### config.mk
export PLATFORM = ihp-sg13g2
export DESIGN_NAME = sram_mem_ctrl
export DESIGN_NICKNAME = d
export VERILOG_FILES = /design/src/rtl/sram_mem_ctrl.sv
export SDC_FILE = /design/constraint.sdc
export NUM_CORES = 1
export LEC_CHECK = 0
export ABC_CLOCK_PERIOD_IN_PS = 1400
export BUFFER_PORTS_ARGS = -buffer_cell sg13g2_buf_4
export CAP_MARGIN = 25
export CORE_UTILIZATION = 50
export CTS_BUF_LIST = sg13g2_buf_16
export DETAILED_ROUTE_END_ITERATION = 8
export PLACE_DENSITY = 0.83
export SYNTH_ARGS = -nofsm -noshare
export SYNTH_HDL_FRONTEND = slang
export SYNTH_SLANG_ARGS = --single-unit
### constraint.sdc
create_clock -name clk -period 1.4 [get_ports clk]
set_input_delay 0.14 -clock clk [delete_from_list [all_inputs] [get_ports clk]]
set_output_delay 0.14 -clock clk [all_outputs]
set_load 0.05 [all_outputs]
### src/rtl/sram_mem_ctrl.sv
// sram_mem_ctrl: memory-stage controller between the MEM stage and an external
// single-port SRAM. One MEM-stage read or write becomes BEATS narrow SRAM beats,
// each lasting WAIT_STATES cycles. `ready` is the pipeline's global freeze
// (freeze = ~ready).
//
// Ports:
//   clk          system clock
//   rst          asynchronous reset, active-low
//   mem_r_en     read request from MEM stage
//   mem_w_en     write request from MEM stage (wins over mem_r_en)
//   addr         byte address, word aligned
//   wdata        write data
//   rdata        read data, valid while ready=1 in DONE; held until next read
//   ready        1 = pipeline may advance
//   sram_addr    SRAM beat address
//   sram_dq_out  SRAM write data
//   sram_dq_oe   1 = drive sram_dq_out onto the bus
//   sram_dq_in   SRAM read data
//   sram_we_n    SRAM write strobe, active-low
module sram_mem_ctrl #(
  parameter int ADDR_LEN      = 32,
  parameter int DATA_LEN      = 32,
  parameter int SRAM_DATA_LEN = 16,
  parameter int SRAM_ADDR_LEN = 18,
  parameter int BASE_ADDR     = 1024,
  parameter int WAIT_STATES   = 3
) (
  input  logic                     clk,
  input  logic                     rst,
  input  logic                     mem_r_en,
  input  logic                     mem_w_en,
  input  logic [ADDR_LEN-1:0]      addr,
  input  logic [DATA_LEN-1:0]      wdata,
  output logic [DATA_LEN-1:0]      rdata,
  output logic                     ready,
  output logic [SRAM_ADDR_LEN-1:0] sram_addr,
  output logic [SRAM_DATA_LEN-1:0] sram_dq_out,
  output logic                     sram_dq_oe,
  input  logic [SRAM_DATA_LEN-1:0] sram_dq_in,
  output logic                     sram_we_n
);

  localparam int BEATS      = DATA_LEN / SRAM_DATA_LEN;
  localparam int BEAT_W     = (BEATS > 1) ? $clog2(BEATS) : 1;
  localparam int CNT_W      = $clog2(WAIT_STATES);
  localparam int WORD_SHIFT = $clog2(DATA_LEN / 8);

  localparam logic [1:0] IDLE   = 2'd0;
  localparam logic [1:0] ACCESS = 2'd1;
  localparam logic [1:0] DONE   = 2'd2;

  localparam logic [CNT_W-1:0]    CNT_LAST  = CNT_W'(WAIT_STATES - 1);
  localparam logic [BEAT_W-1:0]   BEAT_LAST = BEAT_W'(BEATS - 1);
  localparam logic [ADDR_LEN-1:0] BASE      = ADDR_LEN'(BASE_ADDR);
  localparam logic [ADDR_LEN-1:0] BEATS_A   = ADDR_LEN'(BEATS);

  logic [1:0]                              state;
  logic [BEAT_W-1:0]                       beat;
  logic [CNT_W-1:0]                        cnt;
  logic                                    op_write;
  logic [ADDR_LEN-1:0]                     addr_q;
  logic [BEATS-1:0][SRAM_DATA_LEN-1:0]     wdata_q;
  logic [BEATS-1:0][SRAM_DATA_LEN-1:0]     rdata_q;
  logic [ADDR_LEN-1:0]                     word;
  logic [ADDR_LEN-1:0]                     beat_addr;
  logic                                    request;

  assign request = mem_r_en | mem_w_en;
  assign rdata   = rdata_q;

  // Addresses below BASE wrap through the subtraction; the final truncation
  // to SRAM_ADDR_LEN makes the wrap modulo the SRAM size.
  assign word      = (addr_q - BASE) >> WORD_SHIFT;
  assign beat_addr = word * BEATS_A + ADDR_LEN'(beat);

  always_ff @(posedge clk or negedge rst) begin
    if (!rst) begin
      state    <= IDLE;
      beat     <= '0;
      cnt      <= '0;
      op_write <= 1'b0;
      addr_q   <= '0;
      wdata_q  <= '0;
      rdata_q  <= '0;
    end else begin
      case (state)
        IDLE: begin
          if (request) begin
            addr_q   <= addr;
            wdata_q  <= wdata;
            op_write <= mem_w_en;
            beat     <= '0;
            cnt      <= '0;
            state    <= ACCESS;
          end
        end
        ACCESS: begin
          if (cnt == CNT_LAST) begin
            cnt <= '0;
            // Read data is captured at the last cycle of the beat, after the
            // SRAM has had the full wait-state window to settle.
            if (!op_write) rdata_q[beat] <= sram_dq_in;
            if (beat == BEAT_LAST) begin
              beat  <= '0;
              state <= DONE;
            end else begin
              beat <= beat + 1'b1;
            end
          end else begin
            cnt <= cnt + 1'b1;
          end
        end
        DONE:    state <= IDLE;
        default: state <= IDLE;
      endcase
    end
  end

  // Bus outputs decode from registered state only, so an asserted reset
  // returns them to idle values immediately.
  always_comb begin
    ready       = 1'b0;
    sram_addr   = '0;
    sram_dq_out = '0;
    sram_dq_oe  = 1'b0;
    sram_we_n   = 1'b1;
    case (state)
      IDLE: ready = ~request;
      ACCESS: begin
        sram_addr = SRAM_ADDR_LEN'(beat_addr);
        if (op_write) begin
          sram_dq_oe  = 1'b1;
          sram_dq_out = wdata_q[beat];
          // Strobe released on the last cycle for address/data hold.
          sram_we_n   = (cnt == CNT_LAST);
        end
      end
      DONE:    ready = 1'b1;
      default: ready = 1'b0;
    endcase
  end

endmodule

# --- After elaboration in Yosys (flattened, before gate mapping) ---
# Index checks and enable logic that the tools add are counted.
totals:
  in_bits: 84
  output_inout_bits: 69
  word_cells: 56
  register_bits: 89
classes:
  eq_ne: 6
  reduce_logical: 8
  n_lt_le_gt_ge: 2
  n_mux: 24
  addsub: 4
  bitwise_logic: 3
ops:
  columns: ["cell", "count"]
  rows:
  - ["16-bit two-way mux", 5]
  - ["32-bit bitwise mux", 1]
  - ["19-bit by 11-bit subtractor with 19-bit output (second input constant)", 1]
  - ["18-bit by 1-bit adder with 18-bit output", 1]
  - ["18-bit two-way mux", 1]
  - ["16-bit demux with 1-bit select", 1]
  - ["2-bit two-way mux", 5]
  - ["3-bit AND reduction", 3]
  - ["2-bit case mux with 2 select lines", 2]
  - ["1-bit two-way mux", 7]
  - ["2-bit inequality test (second input constant)", 3]
  - ["2-bit equality test (second input constant)", 2]
  - ["1-bit case mux with 2 select lines", 2]
  - ["2-bit AND reduction", 2]
  - ["2-bit by 1-bit adder with 2-bit output (second input constant)", 1]
  - ["2-bit by 1-bit equality test with 1-bit output (second input constant)", 1]
  - ["2-bit logical NOT", 1]
  - ["1-bit by 2-bit < comparator with 1-bit output (second input constant)", 1]
  - ["1-bit NOT", 2]
  - ["2-bit nonzero test", 1]
  - ["1-bit adder (second input constant)", 1]
  - ["1-bit >= comparator (second input constant)", 1]
  - ["1-bit logical AND", 1]
  - ["1-bit bitwise OR", 1]

# --- Longest topological paths before layout ---
# Gate-level depths: netlist of the first run.
depth:
  ltp_word: 5
  mapped_depth: 5
  depth_no_buf: 3

# --- Worst setup path after synthesis of the first run ---
# No wires, ideal clock.
synth_timing:
  path_type: "register -> output"
  from: "register state[0]"
  to: "output sram_dq_out[10]"
  arrival_ns: 1.137
  required_ns: 1.260
  path_buffers: 1
  slack_ns: 0.123
  stages_incl_launch_ff: 5
  cell_sequence: "dfrbpq_1 nor2b_1 nand2_1 buf_1 nor2_1"
synth_via:
  elab_chain_cells: 2
synth_rtl:
  columns: ["element", "line_no", "rtl"]
  rows:
  - ["from (decl)", "57", "logic [1:0] state;"]
  - ["from (signal assigned)", "78", "state <= IDLE;"]
  - ["from (signal assigned)", "94", "state <= ACCESS;"]
  - ["from (signal assigned)", "105", "state <= DONE;"]
  - ["2-bit by 1-bit equality test with 1-bit output", "127", "case (state)"]
  - ["16-bit two-way mux", "127", null]
  - ["to (decl)", "37", "output logic [SRAM_DATA_LEN-1:0] sram_dq_out,"]
# Every way passes these cells.

# --- Worst setup path after layout of the first run ---
layout_timing:
  from: "register addr_q[11]"
  to: "output sram_addr[17]"
layout_via:
  elab_chain_cells: 3
layout_rtl:
  columns: ["element", "line_no", "rtl"]
  rows:
  - ["from (decl)", "61", "logic [ADDR_LEN-1:0] addr_q;"]
  - ["from (signal assigned)", "89", "addr_q <= addr;"]
  - ["19-bit by 11-bit subtractor with 19-bit output", "73", "assign word = (addr_q - BASE) >> WORD_SHIFT;"]
  - ["18-bit by 1-bit adder with 18-bit output", "74", "assign beat_addr = word * BEATS_A + ADDR_LEN'(beat);"]
  - ["18-bit two-way mux", "127", null]
  - ["to (decl)", "36", "output logic [SRAM_ADDR_LEN-1:0] sram_addr,"]
# Every way passes these cells.

==> run_summary.xml, run 1 <==
<?xml version="1.0" encoding="UTF-8"?>
<metrics>
  <group name="critical_path">
    <metric name="critical_path_peak_fanout" unit="">6</metric>
    <metric name="worstPathRequired" unit="ns">1.26</metric>
    <metric name="criticalPathCategory" unit="">flip-flop to output pin</metric>
    <metric name="critPathMaxStageDelay" unit="ns">0.30</metric>
    <metric name="critical_path_cell_by_cell" unit="">or4_1 &gt; or3_1 &gt; mux2_1 &gt; buf_4</metric>
    <metric name="crit_path_end_kind" unit="">output pin</metric>
    <metric name="timing.critical_path.arrival" unit="ns">1.18</metric>
    <metric name="worst_setup_sp_type" unit="">flip-flop</metric>
    <metric name="timing.critical_path.max_delay_family" unit="">simple AND/OR/NAND/NOR gates</metric>
    <metric name="cpMaxStageDelayCell" unit="">or4_1</metric>
    <metric name="worstPathBufferInverterCount" unit="">1</metric>
  </group>
  <group name="timing">
    <metric name="worst-slew-pin-transition" unit="ns">0.230</metric>
    <metric name="finalSetupViolations" unit="">0</metric>
    <metric name="report.final.slew_viol_count" unit="">0</metric>
    <metric name="final.period_utilization" unit="%">94.1</metric>
    <metric name="final.setup.tns" unit="ns">0</metric>
    <metric name="timing_hold_violations_final" unit="">0</metric>
    <metric name="layout_min_cycle_time" unit="ns">1.32</metric>
    <metric name="worst_slack" unit="ns">0.0827</metric>
    <metric name="max_freq" unit="MHz">759</metric>
    <metric name="hold_slack" unit="ns">0.119</metric>
    <metric name="rsz0062_at_grt" unit="">false</metric>
    <metric name="slew-limit-headroom" unit="%">90.8</metric>
    <metric name="fin_skew" unit="ns">0.00982</metric>
    <metric name="fanout_violations" unit="">1</metric>
  </group>
  <group name="global_routing">
    <metric name="grt_antenna_before_repair" unit="">0</metric>
    <metric name="wire_length_of_the_first_global_routing_pass" unit="µm">21600</metric>
    <metric name="globalRoute.totalOverflow" unit="">0</metric>
    <metric name="grt_max_degree" unit="">17</metric>
    <metric name="grtUsageTotal" unit="%">8.33</metric>
    <metric name="first_global_vias" unit="">3001</metric>
  </group>
  <group name="layout">
    <metric name="drive_gt1_share" unit="%">35.7</metric>
    <metric name="area_growth_syn_to_layout" unit="%">43.4</metric>
    <metric name="final_util" unit="%">74.6</metric>
    <metric name="inserted_diodes" unit="">0</metric>
    <metric name="multi_input_area" unit="µm²">2480</metric>
    <metric name="final_nets" unit="">559</metric>
    <metric name="sequential_cell_area" unit="µm²">4260</metric>
    <metric name="final.fill_count" unit="">519</metric>
  </group>
  <group name="die">
    <metric name="floorplan.die_area" unit="µm²">23300</metric>
    <metric name="start_util" unit="%">52.0</metric>
    <metric name="chipHeight" unit="µm">153</metric>
    <metric name="die_w" unit="µm">153</metric>
    <metric name="core_area" unit="µm²">13300</metric>
    <metric name="std_cell_rows" unit="">30</metric>
    <metric name="number_of_tap_cells_added_at_floorplan" unit="">0</metric>
    <metric name="top_level_i_o_count" unit="">153</metric>
  </group>
  <group name="place">
    <metric name="port_buffers" unit="">137</metric>
    <metric name="place_congestion" unit="">0.595</metric>
    <metric name="dp_worst_setup_slack" unit="ns">0.256</metric>
    <metric name="hpwl" unit="µm">11500</metric>
  </group>
  <group name="route">
    <metric name="routed_via_density" unit="">5.49</metric>
    <metric name="drt.antenna.violating_nets" unit="">0</metric>
    <metric name="drt_iter0_markers" unit="">78</metric>
    <metric name="drt_pass1_iterations" unit="">4</metric>
    <metric name="wl" unit="µm">14000</metric>
    <metric name="detail_route_metal3_wl" unit="µm">6620</metric>
    <metric name="drcViolationCount" unit="">0</metric>
    <metric name="vias" unit="">2644</metric>
    <metric name="wl_metal4" unit="µm">36</metric>
    <metric name="wl_per_cell" unit="µm">29.1</metric>
    <metric name="route.layer.metal2.wl" unit="µm">7390</metric>
  </group>
  <group name="synthesis">
    <metric name="syn_nets" unit="">379</metric>
    <metric name="synth_sequential_area_ratio" unit="%">61.7</metric>
    <metric name="most_frequent_cell_after_synthesis" unit="">dfrbpq_1</metric>
    <metric name="synth_top_flop_cell" unit="">dfrbpq_1</metric>
    <metric name="post_synthesis_cell_count" unit="">295</metric>
    <metric name="synth.ff_latch_count" unit="">87</metric>
    <metric name="post-synth-top-area-cell" unit="">dfrbpq_1</metric>
    <metric name="commonest_cells_in_the_synthesized_netlist" unit="">dfrbpq_1 (87), mux2_1 (84), and2_1 (27)</metric>
    <metric name="netlist_top_cells_area" unit="">dfrbpq_1 (62%), mux2_1 (22%), and2_1 (3.5%)</metric>
    <metric name="synth.yosys.warnings" unit="">1</metric>
    <metric name="netlist-cell-type-count" unit="">25</metric>
    <metric name="avgSynthCellArea" unit="µm²">23.4</metric>
    <metric name="syn-cell-area" unit="µm²">6910</metric>
    <metric name="synth_top_area_share" unit="%">61.7</metric>
  </group>
  <group name="clock_network">
    <metric name="cts_root_buf" unit="">buf_16</metric>
    <metric name="cts_tree" unit="">done</metric>
    <metric name="cts_buffers" unit="">17</metric>
    <metric name="numClockSinks" unit="">87</metric>
    <metric name="clock_tree.htree_level_count" unit="">4</metric>
    <metric name="cts.path.max_buffers" unit="">2</metric>
    <metric name="insertion_delay" unit="ns">0.21</metric>
    <metric name="cts.reportedPaths.clkPinSlew" unit="ns">0.02</metric>
  </group>
  <group name="pwr">
    <metric name="total_leakage_power" unit="nW">313</metric>
    <metric name="pwr_density_cell" unit="nW/µm²">1330</metric>
    <metric name="irDropWorstVdd" unit="V">0.0172</metric>
  </group>
  <group name="run">
    <metric name="max_cap_check_violation_count" unit="">0</metric>
  </group>
  <group name="status">
    <metric name="outcome" unit="">complete, but fails checks</metric>
    <metric name="violations" unit="">max-fanout violations</metric>
  </group>
  <group name="hold_path">
    <metric name="hold_path_class" unit="">primary input to flip-flop</metric>
  </group>
</metrics>
[layer usage]
metal	vias up	part of all wire, %	track usage [%]
Metal4	0	0.26	0
Metal3	10	47	13.7
Metal1	1456	-	-
Metal2	1178	53	20.4
Metal5	-	0	0
[worst register-to-register path, stage delays in order (launching register included)]
cell,delay (ns)
dfrbpq_1,0.21
nand2b_2,0.18
nor4_2,0.24
buf_2,0.21
mux2_1,0.20
[through the flow]
stage	instance area, µm²	cells	power (mW)
final	9910	482	13.2
after global routing	9910	482	13.7
after CTS	9890	480	13.3
after detailed placement	9070	454	10.7
after global placement	9070	454	10.6
after floorplan	6910	295	8.75
[report_power, final]
group | switching (mW) | internal [mW]
logic | 2.86 | 2.25
registers | 0.504 | 5.06
clock network | 0.764 | 1.77
total | 4.13 | 9.08
[kinds of logic (layout without fill, tap and decap cells)]
kind of cell	Yosys count	count (layout)	synth area share [%]
xor+xnor	2	2	0.420
simple gates	71	71	9.34
buf+inv	21	208	2.52
flops	87	87	61.7
mux	84	84	22.0
compound gates	30	30	4.02
[sequential cells by signal, summed over array words and instances, names as in the netlist]
name      cells
wdata_q      32
rdata        32
cnt           2
addr_q       17
state         2
op_write      1
beat          1
[timing repair]
item,4_1_cts,5_1_grt
gates resized for setup,0,5
hold buffers,0,0
setup buffers,0,2
endpoints found under the hold margin,0,0
setup endpoints to repair,0,19
[path summary, 6_finish.rpt]
kind / depth (start not counted) / slack [ns] / end / from
min in group asynchronous: 1 / 0.13 / wdata_q[27]$_DFFE_PN0P_ / rst
max in group asynchronous: 3 / 0.75 / addr_q[13]$_DFFE_PN0P_ / rst
worst max register to register: 4 / 0.24 / rdata[29]$_DFFE_PN0P_ / state[1]$_DFFE_PN0P_
worst min register to register: 1 / 0.31 / addr_q[3]$_DFFE_PN0P_ / addr_q[3]$_DFFE_PN0P_
worst max-delay path: 4 / 0.08 / sram_addr[17] / addr_q[11]$_DFFE_PN0P_
worst min-delay path: 2 / 0.12 / wdata_q[15]$_DFFE_PN0P_ / wdata[15]
[placed cells by master (no fill, tap or decap), drive strengths merged]
cell and instances:
or3 4, nand3 1, a221oi 1, o21ai 8, or4 2, buf 195
nand2b 3, xnor2 1, nor2 22, nor4 1, inv 13, dfrbpq 87
or2 2, mux2 84, and2 27, nand2 4, a21oi 21, nor3 3
xor2 1, nor2b 2
[final cells by class]
| type | count | area share [%] |
|---|---|---|
| flip-flops and latches | 87 | 43.0 |
| clock buffers | 17 | 7.78 |
| inverters | 4 | 0.238 |
| repair buffers | 178 | 23.5 |
| multi-input cells | 187 | 25.0 |
| clock inverters | 9 | 0.494 |
Note: power is estimated with default switching activity, not from simulation.
==> run 2, diff against run 1 <==
Settings changed: CORE_ASPECT_RATIO from default to 1.4, SKIP_CTS_REPAIR_TIMING from default to 1.
==> run 2 against run 1 <==
Compared with the run above: the run still ends with max-fanout violations unresolved; hold slack is essentially flat; setup slack got worse by 0.031 ns; register-to-register slack worse by 0.04 ns; global-route usage rose by 0.28 points; critical path type unchanged.
==> run_summary.xml, run 2 (same netlist as run 1, synthesis figures left out) <==
<?xml version="1.0" encoding="UTF-8"?>
<metrics>
  <group name="status">
    <metric name="outcome" unit="">complete, but fails checks</metric>
    <metric name="violations" unit="">max-fanout violations</metric>
  </group>
  <group name="place">
    <metric name="placed_cell_area" unit="µm²">9080</metric>
    <metric name="place_congestion" unit="">0.534</metric>
    <metric name="dp_cells" unit="">454</metric>
    <metric name="hpwl" unit="µm">11700</metric>
    <metric name="port_buffers" unit="">137</metric>
  </group>
  <group name="global_routing">
    <metric name="grt_antenna_before_repair" unit="">0</metric>
    <metric name="first_global_vias" unit="">2949</metric>
    <metric name="grt_max_degree" unit="">17</metric>
    <metric name="globalRoute.totalOverflow" unit="">0</metric>
    <metric name="grtUsageTotal" unit="%">8.61</metric>
    <metric name="wire_length_of_the_first_global_routing_pass" unit="µm">22000</metric>
  </group>
  <group name="critical_path">
    <metric name="worstPathBufferInverterCount" unit="">2</metric>
    <metric name="timing.critical_path.max_delay_family" unit="">simple AND/OR/NAND/NOR gates</metric>
    <metric name="worst_setup_sp_type" unit="">flip-flop</metric>
    <metric name="critical_path_cell_by_cell" unit="">nor2b_1 &gt; nand2_1 &gt; buf_2 &gt; nor2_1 &gt; buf_4</metric>
    <metric name="critical_path_peak_fanout" unit="">8</metric>
    <metric name="crit_path_start" unit="">state[0]$_DFFE_PN0P_</metric>
    <metric name="worstReg2RegStart" unit="">state[1]$_DFFE_PN0P_</metric>
    <metric name="reg2reg_slack" unit="ns">0.20</metric>
    <metric name="criticalPathCategory" unit="">flip-flop to output pin</metric>
    <metric name="critPathMaxStageDelay" unit="ns">0.23</metric>
    <metric name="timing.critical_path.arrival" unit="ns">1.21</metric>
    <metric name="cpMaxStageDelayCell" unit="">dfrbpq_1</metric>
    <metric name="worstPathRequired" unit="ns">1.26</metric>
    <metric name="crit_path_end_kind" unit="">output pin</metric>
  </group>
  <group name="layout">
    <metric name="top_library_cells_by_usage_in_the_layout_fill_and_taps_aside" unit="">buf_4 (137), dfrbpq_1 (86), mux2_1 (84), buf_1 (33), and2_1 (27)</metric>
    <metric name="finalInstanceArea" unit="µm²">9910</metric>
    <metric name="inserted_diodes" unit="">0</metric>
    <metric name="most_common_cell_after_layout_fill_and_taps_aside" unit="">buf_4</metric>
    <metric name="area_growth_syn_to_layout" unit="%">43.4</metric>
    <metric name="finish.cell_count_without_fillers" unit="">482</metric>
    <metric name="final.fill_count" unit="">558</metric>
    <metric name="final_nets" unit="">559</metric>
    <metric name="drive_gt1_share" unit="%">34.6</metric>
  </group>
  <group name="die">
    <metric name="chipHeight" unit="µm">174</metric>
    <metric name="std_cell_rows" unit="">36</metric>
    <metric name="number_of_tap_cells_added_at_floorplan" unit="">0</metric>
    <metric name="floorplan.die_area" unit="µm²">23400</metric>
    <metric name="core_area" unit="µm²">13500</metric>
    <metric name="start_util" unit="%">51.4</metric>
    <metric name="top_level_i_o_count" unit="">153</metric>
    <metric name="die_w" unit="µm">134</metric>
  </group>
  <group name="clock_network">
    <metric name="cts.reportedPaths.clkPinSlew" unit="ns">0.02</metric>
    <metric name="numClockSinks" unit="">87</metric>
    <metric name="insertion_delay" unit="ns">0.21</metric>
    <metric name="clock_tree.htree_level_count" unit="">4</metric>
    <metric name="cts_buffers" unit="">17</metric>
    <metric name="cts_tree" unit="">done</metric>
    <metric name="cts_root_buf" unit="">buf_16</metric>
    <metric name="cts.path.max_buffers" unit="">2</metric>
  </group>
  <group name="route">
    <metric name="route.layer.metal2.wl" unit="µm">8480</metric>
    <metric name="wl_per_cell" unit="µm">29.7</metric>
    <metric name="drcViolationCount" unit="">0</metric>
    <metric name="topRoutingLayerUsed" unit="">Metal4</metric>
    <metric name="wl" unit="µm">14300</metric>
    <metric name="drt_iter0_markers" unit="">140</metric>
    <metric name="drt_pass1_iterations" unit="">4</metric>
    <metric name="vias" unit="">2713</metric>
    <metric name="routed_via_density" unit="">5.63</metric>
    <metric name="drt.antenna.violating_nets" unit="">0</metric>
    <metric name="detail_route_metal3_wl" unit="µm">5690</metric>
    <metric name="wl_metal4" unit="µm">151</metric>
  </group>
  <group name="timing">
    <metric name="max_freq" unit="MHz">742</metric>
    <metric name="timing_hold_violations_final" unit="">0</metric>
    <metric name="layout_min_cycle_time" unit="ns">1.35</metric>
    <metric name="fin_skew" unit="ns">0.00386</metric>
    <metric name="fanout_violations" unit="">1</metric>
    <metric name="worst-slew-pin-transition" unit="ns">0.269</metric>
    <metric name="rsz0062_at_grt" unit="">true</metric>
    <metric name="slew-limit-headroom" unit="%">89.3</metric>
    <metric name="report.final.slew_viol_count" unit="">0</metric>
    <metric name="final.period_utilization" unit="%">96.3</metric>
    <metric name="finalSetupViolations" unit="">0</metric>
  </group>
  <group name="pwr">
    <metric name="total_leakage_power" unit="nW">321</metric>
    <metric name="irDropWorstVdd" unit="V">0.0132</metric>
    <metric name="pwr_density_cell" unit="nW/µm²">1330</metric>
  </group>
  <group name="hold_path">
    <metric name="hold_path_class" unit="">primary input to flip-flop</metric>
    <metric name="hold_start" unit="">wdata[20]</metric>
  </group>
  <group name="run">
    <metric name="max_cap_check_violation_count" unit="">0</metric>
  </group>
</metrics>
run 2: cell types whose count changed in the layout (fill, tap and decap cells not counted):
cell | previous run | this run
buf_1 | 27 | 33
buf_2 | 12 | 6
dfrbpq_1 | 87 | 86
buf_4 | 138 | 137
buf_8 | 1 | 2
dfrbpq_2 | 0 | 1
run 2: metrics by stage:
stage | setup slack, ns | setup TNS, ns | util, % | hold WS [ns] | power (mW)
after detailed placement | 0.187 | 0 | 67.4 | 0.310 | 10.7
after floorplan | 0.123 | 0 | - | 0.237 | 8.75
after CTS | 0.00595 | 0 | 73.5 | 0.0985 | 13.3
after global routing | -0.0296 | -0.276 | 73.7 | 0.0895 | 13.7
after global placement | 0.223 | 0 | 67.4 | 0.307 | 10.6
final | 0.0521 | 0 | 73.7 | 0.119 | 13.2
run 2: final cells by class:
type,count,area (µm²),share of cell area (%)
Clock inverter,9,49.0,0.494
Timing Repair Buffer,178,2330,23.5
Multi-Input combinational cell,187,2480,25.0
Clock buffer,17,771,7.78
Inverter,4,23.6,0.238
Sequential cell,87,4260,43.0
run 2: power by group:
group,switching [mW],internal [mW]
registers,0.515,5.06
clock network,0.760,1.77
logic,2.86,2.24
run 2: metal layers:
layer,up-vias,track usage (%)
Metal2,1220,23.4
Metal4,0,0
Metal3,28,12.2
Metal1,1465,-
Metal5,-,0
run 2: final timing paths:
check	end	cells past startpoint
setup / recovery	sram_dq_out[11]	5
hold / removal	wdata_q[20]$_DFFE_PN0P_	2
setup reg to reg	rdata[21]$_DFFE_PN0P_	4
hold reg to reg	wdata_q[17]$_DFFE_PN0P_	1
max in group asynchronous	wdata_q[1]$_DFFE_PN0P_	3
min in group asynchronous	rdata[29]$_DFFE_PN0P_	1
==> run 3, diff against run 2 <==
Settings changed: ABC_CLOCK_PERIOD_IN_PS 1400 to 1330, BUFFER_PORTS_ARGS -buffer_cell sg13g2_buf_4 to default, CORE_UTILIZATION 50 to 55, DONT_BUFFER_PORTS from default to 1, PLACE_DENSITY 0.83 to 0.76.
Clock period 1.4 ns to 1.33 ns, I/O delays scaled along.
==> run 3 against run 2 <==
Compared with the run above: clock-buffer cell count stayed put; the run still ends with max-fanout violations unresolved; cell count shrank 26%; total power is 0.23% lower; sequential share of layout area is 8.2 points higher; non-clock buffer count down 123; clock power is 5% higher; setup slack improved by 0.0049 ns.
==> run_summary.xml, run 3 (same netlist as run 1, synthesis figures left out) <==
<?xml version="1.0" encoding="UTF-8"?>
<metrics>
  <group name="clock_network">
    <metric name="cts_tree" unit="">done</metric>
    <metric name="insertion_delay" unit="ns">0.22</metric>
    <metric name="cts.reportedPaths.clkPinSlew" unit="ns">0.03</metric>
    <metric name="cts.path.max_buffers" unit="">2</metric>
    <metric name="cts_root_buf" unit="">buf_16</metric>
    <metric name="cts_buffers" unit="">17</metric>
    <metric name="numClockSinks" unit="">87</metric>
    <metric name="clock_tree.htree_level_count" unit="">4</metric>
  </group>
  <group name="die">
    <metric name="core_area" unit="µm²">12100</metric>
    <metric name="number_of_tap_cells_added_at_floorplan" unit="">0</metric>
    <metric name="die_w" unit="µm">130</metric>
    <metric name="floorplan.die_area" unit="µm²">21800</metric>
    <metric name="chipHeight" unit="µm">168</metric>
    <metric name="top_level_i_o_count" unit="">153</metric>
    <metric name="std_cell_rows" unit="">34</metric>
    <metric name="start_util" unit="%">57.2</metric>
  </group>
  <group name="critical_path">
    <metric name="critical_path_peak_fanout" unit="">6</metric>
    <metric name="worst_setup_sp_type" unit="">flip-flop</metric>
    <metric name="crit_path_end_kind" unit="">output pin</metric>
    <metric name="criticalPathCategory" unit="">flip-flop to output pin</metric>
    <metric name="worstPathRequired" unit="ns">1.20</metric>
    <metric name="timing.critical_path.arrival" unit="ns">1.14</metric>
    <metric name="r2r_cells" unit="">4</metric>
  </group>
  <group name="global_routing">
    <metric name="grt_antenna_before_repair" unit="">0</metric>
    <metric name="grtUsageTotal" unit="%">8.10</metric>
    <metric name="globalRoute.totalOverflow" unit="">0</metric>
    <metric name="grt_max_degree" unit="">88</metric>
    <metric name="first_global_vias" unit="">2471</metric>
    <metric name="wire_length_of_the_first_global_routing_pass" unit="µm">19000</metric>
  </group>
  <group name="route">
    <metric name="vias" unit="">2311</metric>
    <metric name="drcViolationCount" unit="">0</metric>
    <metric name="wl_per_cell" unit="µm">34.7</metric>
    <metric name="wl" unit="µm">12500</metric>
    <metric name="routed_via_density" unit="">6.44</metric>
    <metric name="drt_pass1_iterations" unit="">4</metric>
    <metric name="drt.antenna.violating_nets" unit="">0</metric>
    <metric name="drt_iter0_markers" unit="">105</metric>
  </group>
  <group name="timing">
    <metric name="final.period_utilization" unit="%">95.7</metric>
    <metric name="worst_slack" unit="ns">0.0570</metric>
    <metric name="fanout_violations" unit="">1</metric>
    <metric name="timing_hold_violations_final" unit="">0</metric>
    <metric name="worst-slew-pin-transition" unit="ns">0.251</metric>
    <metric name="fin_skew" unit="ns">0.0105</metric>
    <metric name="slew-limit-headroom" unit="%">90.0</metric>
    <metric name="finalSetupViolations" unit="">0</metric>
    <metric name="hold_slack" unit="ns">0.0278</metric>
    <metric name="layout_min_cycle_time" unit="ns">1.27</metric>
    <metric name="report.final.slew_viol_count" unit="">0</metric>
    <metric name="max_freq" unit="MHz">786</metric>
  </group>
  <group name="place">
    <metric name="dp_worst_setup_slack" unit="ns">0.187</metric>
    <metric name="place_congestion" unit="">0.555</metric>
    <metric name="port_buffers" unit="">0</metric>
    <metric name="hpwl" unit="µm">9390</metric>
    <metric name="dp_cells" unit="">329</metric>
  </group>
  <group name="layout">
    <metric name="top_library_cells_by_usage_in_the_layout_fill_and_taps_aside" unit="">dfrbpq_1 (86), mux2_1 (82), buf_1 (29), nor2_1 (22), a21oi_1 (20)</metric>
    <metric name="finish.cell_count_without_fillers" unit="">359</metric>
    <metric name="most_common_cell_after_layout_fill_and_taps_aside" unit="">dfrbpq_1</metric>
    <metric name="inserted_diodes" unit="">0</metric>
    <metric name="area_growth_syn_to_layout" unit="%">20.3</metric>
    <metric name="drive_gt1_share" unit="%">16.7</metric>
    <metric name="final.fill_count" unit="">505</metric>
    <metric name="final_nets" unit="">436</metric>
  </group>
  <group name="run">
    <metric name="max_cap_check_violation_count" unit="">0</metric>
  </group>
  <group name="pwr">
    <metric name="irDropWorstVdd" unit="V">0.0206</metric>
    <metric name="pwr_density_cell" unit="nW/µm²">1580</metric>
    <metric name="total_leakage_power" unit="nW">314</metric>
  </group>
  <group name="status">
    <metric name="violations" unit="">max-fanout violations</metric>
    <metric name="outcome" unit="">complete, but fails checks</metric>
  </group>
  <group name="hold_path">
    <metric name="hold_path_class" unit="">primary input to asynchronous set/reset pin</metric>
  </group>
</metrics>
-- run 3: changes by cell type in the layout (fill, tap and decap cells not counted) --
cell | previous run | this run
buf_4 | 137 | 0
buf_1 | 33 | 29
nand2_1 | 4 | 3
nand2_2 | 0 | 1
a21oi_1 | 21 | 20
a21oi_2 | 0 | 1
buf_8 | 2 | 18
buf_2 | 6 | 8
and2_2 | 0 | 8
mux2_2 | 0 | 2
and2_1 | 27 | 19
mux2_1 | 84 | 82
-- run 3: area by class of cell --
class / count / area (µm²) / share of cell area (%)
Sequential cell: 87 / 4260 / 51.3
Multi-Input combinational cell: 187 / 2500 / 30.1
Clock buffer: 17 / 771 / 9.27
Timing Repair Buffer: 55 / 708 / 8.51
Clock inverter: 9 / 49.0 / 0.589
Inverter: 4 / 23.6 / 0.284
-- run 3: stage by stage --
stage | TNS (ns) | area, µm² | power [mW] | utilization, %
after detailed placement | 0 | 7420 | 10.4 | 61.3
after floorplan | 0 | 6910 | 9.21 | -
after global routing | -0.0167 | 8320 | 13.7 | 68.8
after global placement | 0 | 7420 | 10.4 | 61.3
after CTS | -0.468 | 8240 | 13.2 | 68.1
final | 0 | 8320 | 13.2 | 68.8
-- run 3: critical path, cell delays in order, from the launching register on --
cell and delay, ns:
dfrbpq_2 0.20, or4_1 0.27, buf_1 0.10, o21ai_1 0.10
a21oi_1 0.10, buf_2 0.15
-- run 3: worst paths after layout --
path | from | endpoint | slack (ns)
setup / recovery | addr_q[11]$_DFFE_PN0P_ | sram_addr[14] | 0.06
hold / removal | rst | wdata_q[19]$_DFFE_PN0P_ | 0.03
setup reg to reg | state[1]$_DFFE_PN0P_ | rdata[31]$_DFFE_PN0P_ | 0.19
hold reg to reg | wdata_q[25]$_DFFE_PN0P_ | wdata_q[25]$_DFFE_PN0P_ | 0.31
max in group asynchronous | rst | state[0]$_DFFE_PN0P_ | 1.22
min in group clk | addr[10] | addr_q[10]$_DFFE_PN0P_ | 0.04
-- run 3: metal layers --
metal	vias up	wire (µm)	share of wire (%)	GRT usage (%)
Metal4	2	61	0.49	0
Metal3	27	5390	43	12.1
Metal2	1067	7010	56	21.6
Metal1	1215	-	-	-
Metal5	-	3	0.024	0
-- run 3: report_power, final --
group	switching (mW)	internal, mW
Combinational	2.03	1.81
Sequential	1.34	5.33
Clock	0.801	1.86
Total	4.17	9.00
